==> src/rtl/ddr_pkg.sv <==
// Shared encodings for the DDR5 request-level command scheduler:
// FSM state codes, command codes and request-address field positions.
package ddr_pkg;

  typedef enum logic [3:0] {
    ST_IDLE     = 4'd0,
    ST_PRE      = 4'd1,
    ST_WAIT_RP  = 4'd2,
    ST_ACT      = 4'd3,
    ST_WAIT_ACT = 4'd4,
    ST_RDWR     = 4'd5,
    ST_PREA     = 4'd6,
    ST_REF      = 4'd7,
    ST_WAIT_RFC = 4'd8
  } state_e;

  typedef enum logic [2:0] {
    CMD_NOP  = 3'd0,
    CMD_ACT  = 3'd1,
    CMD_RD   = 3'd2,
    CMD_WR   = 3'd3,
    CMD_PRE  = 3'd4,
    CMD_PREA = 3'd5,
    CMD_REF  = 3'd6
  } cmd_e;

  localparam int BA_BIT    = 20;
  localparam int ROW_MSB   = 15;
  localparam int ROW_LSB   = 8;
  localparam int COL_MSB   = 7;
  localparam int COL_LSB   = 0;
  localparam int ROW_W     = 16;
  localparam int COL_W     = 10;
  localparam int NUM_BANKS = 2;
  localparam int CNT_W     = 16;

endpackage

==> src/rtl/ddr_cmd_sched_tim_cnt.sv <==
// Loadable down-counter that parks at zero; zero_o flags the terminal count.
// Reset preloads the counter with the current load value.
module tim_cnt #(
  parameter int W = 16
) (
  input  logic         clk,
  input  logic         rst,
  input  logic         load_i,
  input  logic [W-1:0] load_val_i,
  output logic         zero_o
);

  logic [W-1:0] cnt_q, cnt_d;

  always_comb begin
    cnt_d = cnt_q;
    if (load_i) begin
      cnt_d = load_val_i;
    end else if (cnt_q != '0) begin
      cnt_d = cnt_q - W'(1);
    end
  end

  always_ff @(posedge clk) begin
    if (rst) begin
      cnt_q <= load_val_i;
    end else begin
      cnt_q <= cnt_d;
    end
  end

  assign zero_o = (cnt_q == '0);

endmodule

==> src/rtl/ddr_cmd_sched.sv <==
// Request-level DDR5 command scheduler: open-row tracking per bank, ACT/RD/WR/PRE
// sequencing with t_act/t_rp/t_rfc spacing, and periodic PREA+REF refresh.
module ddr_cmd_sched #(
  parameter int t_act  = 3,
  parameter int t_rp   = 2,
  parameter int t_rfc  = 8,
  parameter int t_refi = 64
) (
  input  logic        clk,
  input  logic        rst,
  input  logic        req_valid,
  output logic        req_ready,
  input  logic [31:0] req_addr,
  input  logic        req_we,
  output logic [2:0]  cmd,
  output logic        cmd_ba,
  output logic [15:0] cmd_row,
  output logic [9:0]  cmd_col,
  output logic [3:0]  current_state,
  output logic        busy
);
  import ddr_pkg::*;

  // Wait counters run t-1 cycles: loaded with t-2 in the issuing state, exit on zero.
  localparam logic [CNT_W-1:0] ACT_LD  = CNT_W'(t_act - 2);
  localparam logic [CNT_W-1:0] RP_LD   = CNT_W'(t_rp - 2);
  localparam logic [CNT_W-1:0] RFC_LD  = CNT_W'(t_rfc - 2);
  localparam logic [CNT_W-1:0] REFI_LD = CNT_W'(t_refi - 1);

  state_e               state_q, state_d;
  logic                 ref_pend_q, ref_pend_d;
  logic                 rp_to_ref_q, rp_to_ref_d;
  logic [NUM_BANKS-1:0] open_q, open_d;
  logic [ROW_W-1:0]     orow_q [NUM_BANKS];

  logic                 lat_ba_q;
  logic [ROW_W-1:0]     lat_row_q;
  logic [COL_W-1:0]     lat_col_q;
  logic                 lat_we_q;

  logic                 in_ba;
  logic [ROW_W-1:0]     in_row;
  logic [COL_W-1:0]     in_col;
  logic                 acc;
  logic                 wt_load;
  logic [CNT_W-1:0]     wt_val;
  logic                 wt_zero;
  logic                 ref_zero;
  cmd_e                 cmd_c;
  logic                 unused_addr;

  assign in_ba  = req_addr[BA_BIT];
  assign in_row = {8'd0, req_addr[ROW_MSB:ROW_LSB]};
  assign in_col = {2'd0, req_addr[COL_MSB:COL_LSB]};
  assign unused_addr = ^{req_addr[31:BA_BIT+1], req_addr[BA_BIT-1:ROW_MSB+1]};

  assign req_ready     = (state_q == ST_IDLE) && !ref_pend_q;
  assign busy          = (state_q != ST_IDLE) || ref_pend_q;
  assign acc           = req_valid && req_ready;
  assign current_state = state_q;

  tim_cnt #(.W(CNT_W)) u_wait_cnt (
    .clk       (clk),
    .rst       (rst),
    .load_i    (wt_load),
    .load_val_i(wt_val),
    .zero_o    (wt_zero)
  );

  // Free-running refresh interval: reloads itself on the cycle it reads zero.
  tim_cnt #(.W(CNT_W)) u_refi_cnt (
    .clk       (clk),
    .rst       (rst),
    .load_i    (ref_zero),
    .load_val_i(REFI_LD),
    .zero_o    (ref_zero)
  );

  always_comb begin
    state_d     = state_q;
    ref_pend_d  = ref_pend_q;
    rp_to_ref_d = rp_to_ref_q;
    open_d      = open_q;
    wt_load     = 1'b0;
    wt_val      = '0;
    unique case (state_q)
      ST_IDLE: begin
        if (ref_pend_q) begin
          state_d = (|open_q) ? ST_PREA : ST_REF;
        end else if (req_valid) begin
          if (!open_q[in_ba])                 state_d = ST_ACT;
          else if (orow_q[in_ba] == in_row)   state_d = ST_RDWR;
          else                                state_d = ST_PRE;
        end
      end
      ST_PRE: begin
        open_d[lat_ba_q] = 1'b0;
        rp_to_ref_d      = 1'b0;
        wt_load          = 1'b1;
        wt_val           = RP_LD;
        state_d          = ST_WAIT_RP;
      end
      ST_WAIT_RP: begin
        if (wt_zero) state_d = rp_to_ref_q ? ST_REF : ST_ACT;
      end
      ST_ACT: begin
        open_d[lat_ba_q] = 1'b1;
        wt_load          = 1'b1;
        wt_val           = ACT_LD;
        state_d          = ST_WAIT_ACT;
      end
      ST_WAIT_ACT: begin
        if (wt_zero) state_d = ST_RDWR;
      end
      ST_RDWR: state_d = ST_IDLE;
      ST_PREA: begin
        open_d      = '0;
        rp_to_ref_d = 1'b1;
        wt_load     = 1'b1;
        wt_val      = RP_LD;
        state_d     = ST_WAIT_RP;
      end
      ST_REF: begin
        ref_pend_d = 1'b0;
        wt_load    = 1'b1;
        wt_val     = RFC_LD;
        state_d    = ST_WAIT_RFC;
      end
      ST_WAIT_RFC: begin
        if (wt_zero) state_d = ST_IDLE;
      end
      default: state_d = ST_IDLE;
    endcase
    if (ref_zero) ref_pend_d = 1'b1;
  end

  always_ff @(posedge clk) begin
    if (rst) begin
      state_q     <= ST_IDLE;
      ref_pend_q  <= 1'b0;
      rp_to_ref_q <= 1'b0;
      open_q      <= '0;
    end else begin
      state_q     <= state_d;
      ref_pend_q  <= ref_pend_d;
      rp_to_ref_q <= rp_to_ref_d;
      open_q      <= open_d;
    end
  end

  // Request latch and open-row values are qualified by state/open flags, so no reset.
  always_ff @(posedge clk) begin
    if (acc) begin
      lat_ba_q  <= in_ba;
      lat_row_q <= in_row;
      lat_col_q <= in_col;
      lat_we_q  <= req_we;
    end
    if (state_q == ST_ACT) begin
      orow_q[lat_ba_q] <= lat_row_q;
    end
  end

  always_comb begin
    cmd_c   = CMD_NOP;
    cmd_ba  = 1'b0;
    cmd_row = '0;
    cmd_col = '0;
    unique case (state_q)
      ST_PRE: begin
        cmd_c  = CMD_PRE;
        cmd_ba = lat_ba_q;
      end
      ST_ACT: begin
        cmd_c   = CMD_ACT;
        cmd_ba  = lat_ba_q;
        cmd_row = lat_row_q;
      end
      ST_RDWR: begin
        cmd_c   = lat_we_q ? CMD_WR : CMD_RD;
        cmd_ba  = lat_ba_q;
        cmd_col = lat_col_q;
      end
      ST_PREA: cmd_c = CMD_PREA;
      ST_REF:  cmd_c = CMD_REF;
      default: cmd_c = CMD_NOP;
    endcase
  end

  assign cmd = cmd_c;

endmodule

==> config.mk <==
export PLATFORM = asap7
export DESIGN_NAME = ddr_cmd_sched
export DESIGN_NICKNAME = d
export VERILOG_FILES = /design/src/rtl/ddr_pkg.sv /design/src/rtl/ddr_cmd_sched_tim_cnt.sv /design/src/rtl/ddr_cmd_sched.sv
export SDC_FILE = /design/constraint.sdc
export NUM_CORES = 1
export LEC_CHECK = 0
export BUFFER_PORTS_ARGS = -buffer_cell BUFx2_ASAP7_75t_R
export CORE_ASPECT_RATIO = 2
export CORE_MARGIN = 1
export CORE_UTILIZATION = 39
export CORNER = BC
export CTS_CLUSTER_DIAMETER = 8
export CTS_CLUSTER_SIZE = 20
export DETAILED_ROUTE_END_ITERATION = 10
export SYNTH_ARGS = -nofsm -noshare
export SYNTH_HDL_FRONTEND = slang
export SYNTH_SLANG_ARGS = --single-unit
==> constraint.sdc <==
# times in ps, capacitances in fF
create_clock -name clk -period 220 [get_ports clk]
set_clock_uncertainty 5 [all_clocks]
set_input_delay 0 -clock clk [delete_from_list [all_inputs] [get_ports clk]]
set_output_delay 0 -clock clk [all_outputs]
set_load 2 [all_outputs]
==> flow_metrics.env, run 1 <==
export IMPL_yosysMostFrequentCell="DFFHQNx1"
export IMPL_tightest_slew_ps=57.1
export IMPL_nFillCells=703
export IMPL_critPathMaxStageDelay_ps=46
export IMPL_power_density_mw_per_mm2=41800
export IMPL_async_reset_ff_share_pct=0
export IMPL_wl_um=1090
export IMPL_ios=72
export IMPL_rows=60
export IMPL_ys_flop_type="DFFHQNx1"
export IMPL_grt_max_degree=23
export IMPL_clk_latency_ps=48
export IMPL_final_max_slew_viol_count=0
export IMPL_pre_cts_slack_ps=1.71
export IMPL_grt_pass1_wl_um=1770
export IMPL_cts_sinks=74
export IMPL_max_freq_ghz=4.64
export IMPL_antenna_left=0
export IMPL_crit_family="simple AND/OR/NAND/NOR gates"
export IMPL_hold_viol=0
export IMPL_cp_arrival_ps=249
export IMPL_num_antenna_cells=0
export IMPL_slew_headroom_pct=82.1
export IMPL_hp_start="req_valid"
export IMPL_final_cell_area_um2=69.3
export IMPL_ys_ff_latch=74
export IMPL_die_height_um=18.4
export IMPL_final_util_pct=52.5
export IMPL_clockBufferDepth=2
export IMPL_ir_drop_v=0.00795
export IMPL_critPathBufInv=0
export IMPL_min_period_ps=216
export IMPL_status="completed"
export IMPL_core_area_um2=132
export IMPL_leakage_nw=44.4
export IMPL_root_buffer="BUFx4"
export IMPL_critical_path_required_ps=253
export IMPL_yosysSeqAreaShare_pct=40.9
export IMPL_finalCritPeriodShare_pct=98.0
export IMPL_critPathSlowestCell="DFFHQNx1"
export IMPL_cp_depth=6
export IMPL_htreeDepth=3
export IMPL_globalplace_congestion=0.538
export IMPL_grtUsageTotal_pct=7.45
export IMPL_reg2reg_from="u_wait_cnt.cnt_q[5]"
export IMPL_drtIter0Drc=25
export IMPL_routed_via_density=5.77
export IMPL_area_growth_pct=31.5
export IMPL_dieArea_um2=188
export IMPL_synth_area_top_cells="DFFHQNx1 41%, NOR2x1 7.6%, AO21x1 6.6%, AOI21x1 6.0%, AND3x1 5.3%"
export IMPL_wire_per_inst_um=1.62
export IMPL_ys_warn_count=1
export IMPL_die_w_um=10.2
export IMPL_ys_top_cells_by_count="74 x DFFHQNx1, 46 x NOR2x1, 40 x AO21x1"
export IMPL_yosys_area_top_type="DFFHQNx1"
export IMPL_initial_core_util_pct=39.9
export IMPL_whs_path_depth=5
export IMPL_grt_overflow=0
export IMPL_multi_input_area_um2=27.9
export IMPL_first_pass_iters=4
export IMPL_io_buffers=46
export IMPL_cp_start_kind="flop"
export IMPL_clk_pin_slew_ps=19
export IMPL_drive_gt1_share_pct=46.8
export IMPL_critPathMaxFanout=8
export IMPL_grt_pass1_vias=3946
export IMPL_dpl_instance_area_um2=60.6
export IMPL_avgSynthCellArea_um2=0.131
export IMPL_drc=0
export IMPL_synth_top_area_share_pct=40.9
export IMPL_hold_path_class="in2reg"
export IMPL_place_hpwl_um=793
export IMPL_vias=3897
export IMPL_crit_chain="AND4x1 > AND3x2 > AND5x1 > OAI22x1 > OR4x1 > AOI21x1"
export IMPL_layout_nets=586
export IMPL_r2r_cells=6
export IMPL_cts_tree="built"
export IMPL_rsz0062_at_grt="true"
export IMPL_finalSetupViolCount=0
export IMPL_worst_slack_ps=4.48
export IMPL_synthCells=401
export IMPL_maxCapViolCount=0
export IMPL_ys_types=30
export IMPL_cp_startpoint="u_wait_cnt.cnt_q[5]"
export IMPL_end_kind="flop"
export IMPL_cts_buffers_inserted=9
export IMPL_hold_slack_ps=2.38
export IMPL_syn_area_um2=52.7
export IMPL_regArea_um2=21.6
export IMPL_worst_setup_path_type="reg2reg"
export IMPL_setup_tns_ps=0
-- final timing paths --
| check | endpoint | slack, ps |
|---|---|---|
| worst max-delay path | current_state[1] | 4 |
| worst min-delay path | lat_we_q | 2 |
| worst min register to register | orow_q[1][1] | 31 |
| worst max register to register | current_state[1] | 4 |
-- worst min-delay path: cells and delay by family --
family | cells | cell delay (ps)
buffers and inverters | 3 | 36
AO/OA/AOI/OAI | 1 | 15
AND/OR/NAND/NOR | 1 | 16
-- final cells by class --
type                       instances  share of cell area [%]
clock buffer                      14                    3.26
clock inverter                     2                   0.316
inverter                          25                    1.62
multi-input combinational        271                    40.2
sequential                        74                    31.2
tap                              120                    5.05
tie                               10                   0.631
timing repair buffer             159                    17.7
-- registers in the layout, summed over array words and instances (netlist names) --
signal and cells:
ref_pend_q 1, lat_col_q 8, lat_ba_q 1, current_state 4
u_wait_cnt.cnt_q 16, lat_we_q 1, rp_to_ref_q 1, u_refi_cnt.cnt_q 16
open_q 2, orow_q 16, lat_row_q 8
-- layout by cell type, fill, tap and decap left out, types with 22 or more instances in the layout --
| master | count |
|---|---|
| BUFx2 | 123 |
| DFFHQNx1 | 71 |
| NOR2x1 | 46 |
| AO21x1 | 40 |
| BUFx3 | 33 |
| AND3x1 | 29 |
| AOI21x1 | 27 |
| INVx1 | 23 |
| AND2x2 | 23 |
| OA21x2 | 22 |
-- metrics by stage --
| step | power (mW) | instances |
|---|---|---|
| finish | 2.89 | 675 |
| global route | 2.98 | 675 |
| CTS | 2.89 | 674 |
| detailed placement | 2.29 | 578 |
| global placement | 2.28 | 578 |
| floorplan | 2.07 | 410 |
-- cells by family (layout without fill, tap and decap cells) --
group,after synthesis,count (layout),share of synthesized area [%]
other,1,10,0.0830
xor gates and xnor gates,17,17,5.17
DFF,74,74,40.9
AOI/OAI and AO/OA,100,100,19.8
and+or+nand+nor,154,154,27.5
buffers and inverters,55,200,6.53
-- power by group --
part	leakage (nW)	internal, mW	switching, mW	total, mW
sequential	11.5	0.839	0.153	0.992
combinational	30.6	0.763	0.660	1.42
clock	2.18	0.278	0.201	0.479
total	44.4	1.88	1.01	2.89
-- repair_timing --
| item | 4_1_cts | 5_1_grt |
|---|---|---|
| hold buffers | 77 | 0 |
| endpoints found under the hold margin | 44 | 0 |
| pin swaps | 0 | 0 |
| setup endpoints to repair | 17 | 15 |
| gates resized for setup | 6 | 5 |
| setup buffers | 3 | 1 |
-- per-layer routing --
layer	global-route usage, %	wire, um	up-vias
M1	-	-	1642
M2	13.2	355	2062
M3	17.7	640	148
M4	2.13	56	45
M5	2.65	39	0
M6	0	0	0
M7	0	0	-
(Power assumes the default switching activity.)
==> run 2: changes to the inputs <==
--- a/config.mk
+++ b/config.mk
@@ -6,13 +6,16 @@
 export NUM_CORES = 1
 export LEC_CHECK = 0
 export BUFFER_PORTS_ARGS = -buffer_cell BUFx2_ASAP7_75t_R
-export CORE_ASPECT_RATIO = 2
+export CELL_PAD_IN_SITES_DETAIL_PLACEMENT = 0
+export CELL_PAD_IN_SITES_GLOBAL_PLACEMENT = 1
+export CORE_ASPECT_RATIO = 1.5
 export CORE_MARGIN = 1
 export CORE_UTILIZATION = 39
 export CORNER = BC
 export CTS_CLUSTER_DIAMETER = 8
-export CTS_CLUSTER_SIZE = 20
+export CTS_CLUSTER_SIZE = 12
 export DETAILED_ROUTE_END_ITERATION = 10
+export PLACE_DENSITY_LB_ADDON = 0.1
 export SYNTH_ARGS = -nofsm -noshare
 export SYNTH_HDL_FRONTEND = slang
 export SYNTH_SLANG_ARGS = --single-unit
==> flow_metrics.env, run 2 (same netlist as run 1, synthesis figures left out) <==
export IMPL_status="completed"
export IMPL_hold_slack_ps=4.63
export IMPL_finalCritPeriodShare_pct=96.6
export IMPL_setup_tns_ps=0
export IMPL_layout_nets=586
export IMPL_clockBufferDepth=2
export IMPL_first_pass_iters=2
export IMPL_grt_overflow=0
export IMPL_root_buffer="BUFx4"
export IMPL_min_to="u_refi_cnt.cnt_q[3]"
export IMPL_hold_viol=0
export IMPL_reg2reg_from="u_wait_cnt.cnt_q[5]"
export IMPL_die_height_um=16.2
export IMPL_reg_top3="orow_q (16), u_refi_cnt.cnt_q (16), u_wait_cnt.cnt_q (16)"
export IMPL_drive_gt1_share_pct=47.0
export IMPL_ios=72
export IMPL_finalNonFillerCells=659
export IMPL_rrSetupSlack_ps=10
export IMPL_layout_commonest_cell="BUFx2"
export IMPL_maxCapViolCount=0
export IMPL_r2r_cells=7
export IMPL_cts_buffers_inserted=9
export IMPL_r2r_end="u_wait_cnt.cnt_q[4]"
export IMPL_p_seq_share_pct=36.2
export IMPL_vias=3900
export IMPL_rsz0062_at_grt="false"
export IMPL_critPathMaxFanout=6
export IMPL_critPathMaxStageDelay_ps=46
export IMPL_cp_start_kind="flop"
export IMPL_cp_arrival_ps=208
export IMPL_place_hpwl_um=767
export IMPL_io_buffers=46
export IMPL_grt_pass1_vias=3983
export IMPL_worst_slack_ps=7.44
export IMPL_nFillCells=736
export IMPL_ir_drop_v=0.0112
export IMPL_grt_max_degree=37
export IMPL_initial_core_util_pct=39.7
export IMPL_finalPower_mw=2.75
export IMPL_dpl_instance_area_um2=60.1
export IMPL_tightest_slew_ps=57.4
export IMPL_grtUsageTotal_pct=7.28
export IMPL_max_freq_ghz=4.70
export IMPL_routed_via_density=5.92
export IMPL_wl_um=1080
export IMPL_final_cell_mix="123 x BUFx2, 70 x DFFHQNx1, 46 x NOR2x1, 40 x AO21x1, 34 x BUFx3"
export IMPL_critical_path_required_ps=215
export IMPL_drc=0
export IMPL_antenna_left=0
export IMPL_p_int_mw=1.75
export IMPL_globalplace_congestion=0.512
export IMPL_final_max_slew_viol_count=0
export IMPL_end_kind="primary output"
export IMPL_num_antenna_cells=0
export IMPL_power_frac_clock_pct=11.6
export IMPL_rows=52
export IMPL_die_w_um=11.5
export IMPL_final_cell_area_um2=67.9
export IMPL_htreeDepth=3
export IMPL_clk_latency_ps=47
export IMPL_worst_setup_path_type="reg2out"
export IMPL_swShare_pct=36.4
export IMPL_leakage_nw=43.5
export IMPL_crit_family="simple AND/OR/NAND/NOR gates"
export IMPL_finalSetupViolCount=0
export IMPL_whs_path_depth=4
export IMPL_area_growth_pct=28.9
export IMPL_p_sw_mw=1.00
export IMPL_place_inst=561
export IMPL_critPathBufInv=3
export IMPL_slew_headroom_pct=82.1
export IMPL_drtIter0Drc=53
export IMPL_cts_tree="built"
export IMPL_cts_sinks=74
export IMPL_final_util_pct=51.2
export IMPL_grt_pass1_wl_um=1750
export IMPL_dieArea_um2=187
export IMPL_critPathSlowestCell="DFFHQNx2"
export IMPL_wire_per_inst_um=1.64
export IMPL_clk_pin_slew_ps=18
export IMPL_crit_chain="BUFx3 > NAND2x1 > OR3x2 > OA211x2 > INVx1 > BUFx2"
export IMPL_core_area_um2=133
export IMPL_hp_start="rst"
export IMPL_pre_cts_slack_ps=-0.427
export IMPL_power_density_mw_per_mm2=40400
export IMPL_min_period_ps=213
export IMPL_regArea_um2=21.6
export IMPL_hold_path_class="in2reg"
export IMPL_multi_input_area_um2=27.9
export IMPL_pwr_share_comb_pct=52.2
-- run 2: how the worst max path moves through the flow --
| stage | cells past startpoint | slack (ps) | to | start |
|---|---|---|---|---|
| 3_3_place_gp | 6 | 4 | u_refi_cnt.cnt_q[11] | u_refi_cnt.cnt_q[4] |
| 3_5_place_dp | 6 | -0.4 | u_refi_cnt.cnt_q[11] | u_refi_cnt.cnt_q[4] |
| 5_1_grt | 7 | 0.5 | cmd[0] | current_state[0] |
| 6_report | 6 | 7 | cmd[0] | current_state[0] |
| 4_1_cts | 6 | 0.2 | cmd[0] | current_state[2] |
| 2_1_floorplan | 7 | 1 | u_wait_cnt.cnt_q[4] | u_wait_cnt.cnt_q[0] |
-- run 2: power groups by stage --
stage | sequential (mW) | clock [mW] | combinational [mW]
global placement | 1.02 | 0 | 1.28
global route | 1.01 | 0.337 | 1.50
floorplan | 1.01 | 0 | 1.06
finish | 0.993 | 0.318 | 1.43
detailed placement | 1.02 | 0 | 1.28
CTS | 0.997 | 0.324 | 1.42
-- run 2: final cells by class --
type | instances | share of cell area, %
Timing Repair Buffer | 159 | 18.2
Tap cell | 104 | 4.46
Tie cell | 10 | 0.644
Clock inverter | 4 | 0.472
Sequential cell | 74 | 31.8
Clock buffer | 12 | 1.74
Multi-Input combinational cell | 271 | 41.0
Inverter | 25 | 1.65
-- run 2: worst register-to-register path: cells and delay by family (launching register included) --
family	cells	stage delay [ps]
buffers and inverters	1	20
xor gates and xnor gates	1	23
DFF	1	42
and+or+nand+nor	5	114
-- run 2: timing repair --
action,4_1_cts,5_1_grt
setup buffers,5,2
resized for setup,7,4
hold buffers,75,0
hold endpoints to repair,39,0
setup endpoints to repair,17,8
-- run 2: per-layer routing --
layer / routed length, um / GRT usage (%)
M7: 0 / 0
M6: 0 / 0
M5: 33 / 2.31
M4: 41 / 2.04
M3: 612 / 17.6
M2: 395 / 12.9
==> run 3: changes to the inputs <==
--- a/config.mk
+++ b/config.mk
@@ -16,6 +16,7 @@
 export CTS_CLUSTER_SIZE = 12
 export DETAILED_ROUTE_END_ITERATION = 10
 export PLACE_DENSITY_LB_ADDON = 0.1
+export SETUP_SLACK_MARGIN = 20.0
 export SYNTH_ARGS = -nofsm -noshare
 export SYNTH_HDL_FRONTEND = slang
 export SYNTH_SLANG_ARGS = --single-unit
==> constraint.sdc (replaced) <==
# times in ps, capacitances in fF
create_clock -name clk -period 170 [get_ports clk]
set_clock_uncertainty 5 [all_clocks]
set_input_delay 0 -clock clk [delete_from_list [all_inputs] [get_ports clk]]
set_output_delay 0 -clock clk [all_outputs]
set_load 2 [all_outputs]
==> flow_metrics.env, run 3 (same netlist as run 1, synthesis figures left out) <==
export IMPL_critPathMaxFanout=4
export IMPL_grt_overflow=0
export IMPL_rsz0062_at_grt="true"
export IMPL_final_util_pct=63.0
export IMPL_leakage_nw=62.0
export IMPL_end_kind="primary output"
export IMPL_final_cell_area_um2=83.6
export IMPL_clockBufferDepth=2
export IMPL_setup_tns_ps=-2135
export IMPL_routed_wl_m3_um=630
export IMPL_hold_viol=0
export IMPL_clk_latency_ps=49
export IMPL_layout_nets=676
export IMPL_core_area_um2=133
export IMPL_pre_cts_slack_ps=-35.1
export IMPL_violations="setup timing"
export IMPL_reg_top3="orow_q (16), u_refi_cnt.cnt_q (16), u_wait_cnt.cnt_q (16)"
export IMPL_final_max_slew_viol_count=0
export IMPL_final_cell_mix="106 x BUFx3, 98 x BUFx2, 74 x DFFHQNx1, 40 x AO21x1, 39 x BUFx6f"
export IMPL_max_freq_ghz=4.83
export IMPL_drt_m2_wl_um=457
export IMPL_crit_path_frequent_cell="BUFx6f"
export IMPL_nFillCells=709
export IMPL_grtUsageTotal_pct=8.28
export IMPL_finalNonFillerCells=749
export IMPL_cp_start_kind="flop"
export IMPL_die_w_um=11.5
export IMPL_layout_commonest_cell="BUFx3"
export IMPL_ios=72
export IMPL_dieArea_um2=187
export IMPL_globalplace_congestion=0.543
export IMPL_cp_arrival_ps=202
export IMPL_routed_via_density=5.80
export IMPL_ir_drop_v=0.0151
export IMPL_worst_setup_path_type="reg2out"
export IMPL_hold_path_class="in2reg"
export IMPL_first_pass_iters=4
export IMPL_cts_buffers_inserted=9
export IMPL_maxCapViolCount=0
export IMPL_finalPower_mw=4.64
export IMPL_die_height_um=16.2
export IMPL_initial_core_util_pct=39.7
export IMPL_wire_per_inst_um=1.59
export IMPL_power_density_mw_per_mm2=55500
export IMPL_drive_gt1_share_pct=60.3
export IMPL_place_inst=620
export IMPL_cts_tree="built"
export IMPL_wl_m4_um=63
export IMPL_rrSetupSlack_ps=-31
export IMPL_num_antenna_cells=0
export IMPL_min_period_ps=207
export IMPL_grt_max_degree=14
export IMPL_tightest_slew_ps=64.0
export IMPL_status="complete, but fails checks"
export IMPL_critical_path_required_ps=165
export IMPL_critPathMaxStageDelay_ps=40
export IMPL_slew_headroom_pct=80.0
export IMPL_hold_slack_ps=2.88
export IMPL_grt_pass1_wl_um=1990
export IMPL_htreeDepth=3
export IMPL_rows=52
export IMPL_grt_pass1_vias=4389
export IMPL_io_buffers=46
export IMPL_cts_sinks=74
export IMPL_worst_slack_ps=-37.2
export IMPL_clk_pin_slew_ps=18
export IMPL_vias=4342
export IMPL_crit_chain="BUFx6f > INVx6 > BUFx6f > NAND2x2 > OR3x1 > OA211x2 > INVx2 > BUFx3"
export IMPL_finalSetupViolCount=95
export IMPL_drtIter0Drc=63
export IMPL_critPathSlowestCell="DFFHQNx1"
export IMPL_finalCritPeriodShare_pct=122
export IMPL_place_hpwl_um=828
export IMPL_root_buffer="BUFx4"
export IMPL_wl_um=1190
export IMPL_dpl_instance_area_um2=67.5
export IMPL_area_growth_pct=58.7
export IMPL_antenna_left=0
export IMPL_drc=0
==> run 3: repair_timing <==
action / in CTS / in global routing
pin swaps: 38 / 19
gates resized for setup: 89 / 34
hold buffers: 77 / 0
gates cloned: 3 / 0
hold endpoints to repair: 52 / 0
setup endpoints to repair: 98 / 99
setup buffers: 25 / 8
==> run 3: final timing paths <==
path | start | to | depth (start not counted)
min reg2reg | orow_q[0][0] | orow_q[0][0] | 1
max | current_state[0] | cmd[0] | 8
min | req_addr[20] | lat_ba_q | 5
max reg2reg | u_wait_cnt.cnt_q[7] | u_wait_cnt.cnt_q[12] | 7
==> run 3: report_power, final <==
| group | switching [mW] | total, mW | internal [mW] |
|---|---|---|---|
| logic | 1.09 | 2.67 | 1.59 |
| registers | 0.213 | 1.30 | 1.08 |
| clock network | 0.258 | 0.673 | 0.415 |
==> run 3: cell type report <==
class,count,area [um^2],area share (%)
clock inverters,2,0.190,0.227
flip-flops and latches,74,21.6,25.8
tie cells,10,0.437,0.523
well taps,104,3.03,3.63
clock buffers,14,2.54,3.03
inverters,25,1.34,1.60
multi-input cells,271,30.8,36.8
repair buffers,249,23.7,28.4
==> run 3: metal layers <==
metal / global-route usage (%) / up-vias / part of all wire (%)
M4: 2.49 / 49 / 5.3
M6: 0 / 0 / 0
M5: 3.10 / 0 / 3.7
M2: 16.6 / 2331 / 38
M7: 0 / - / 0
M1: - / 1822 / -
M3: 18.0 / 140 / 53
==> run 3: critical path, delay by kind of cell (launching register included) <==
family                 cells  cell delay [ps]
buffers and inverters      5               54
DFF                        1               40
and+or+nand+nor            2               30
AOI/OAI and AO/OA          1               29
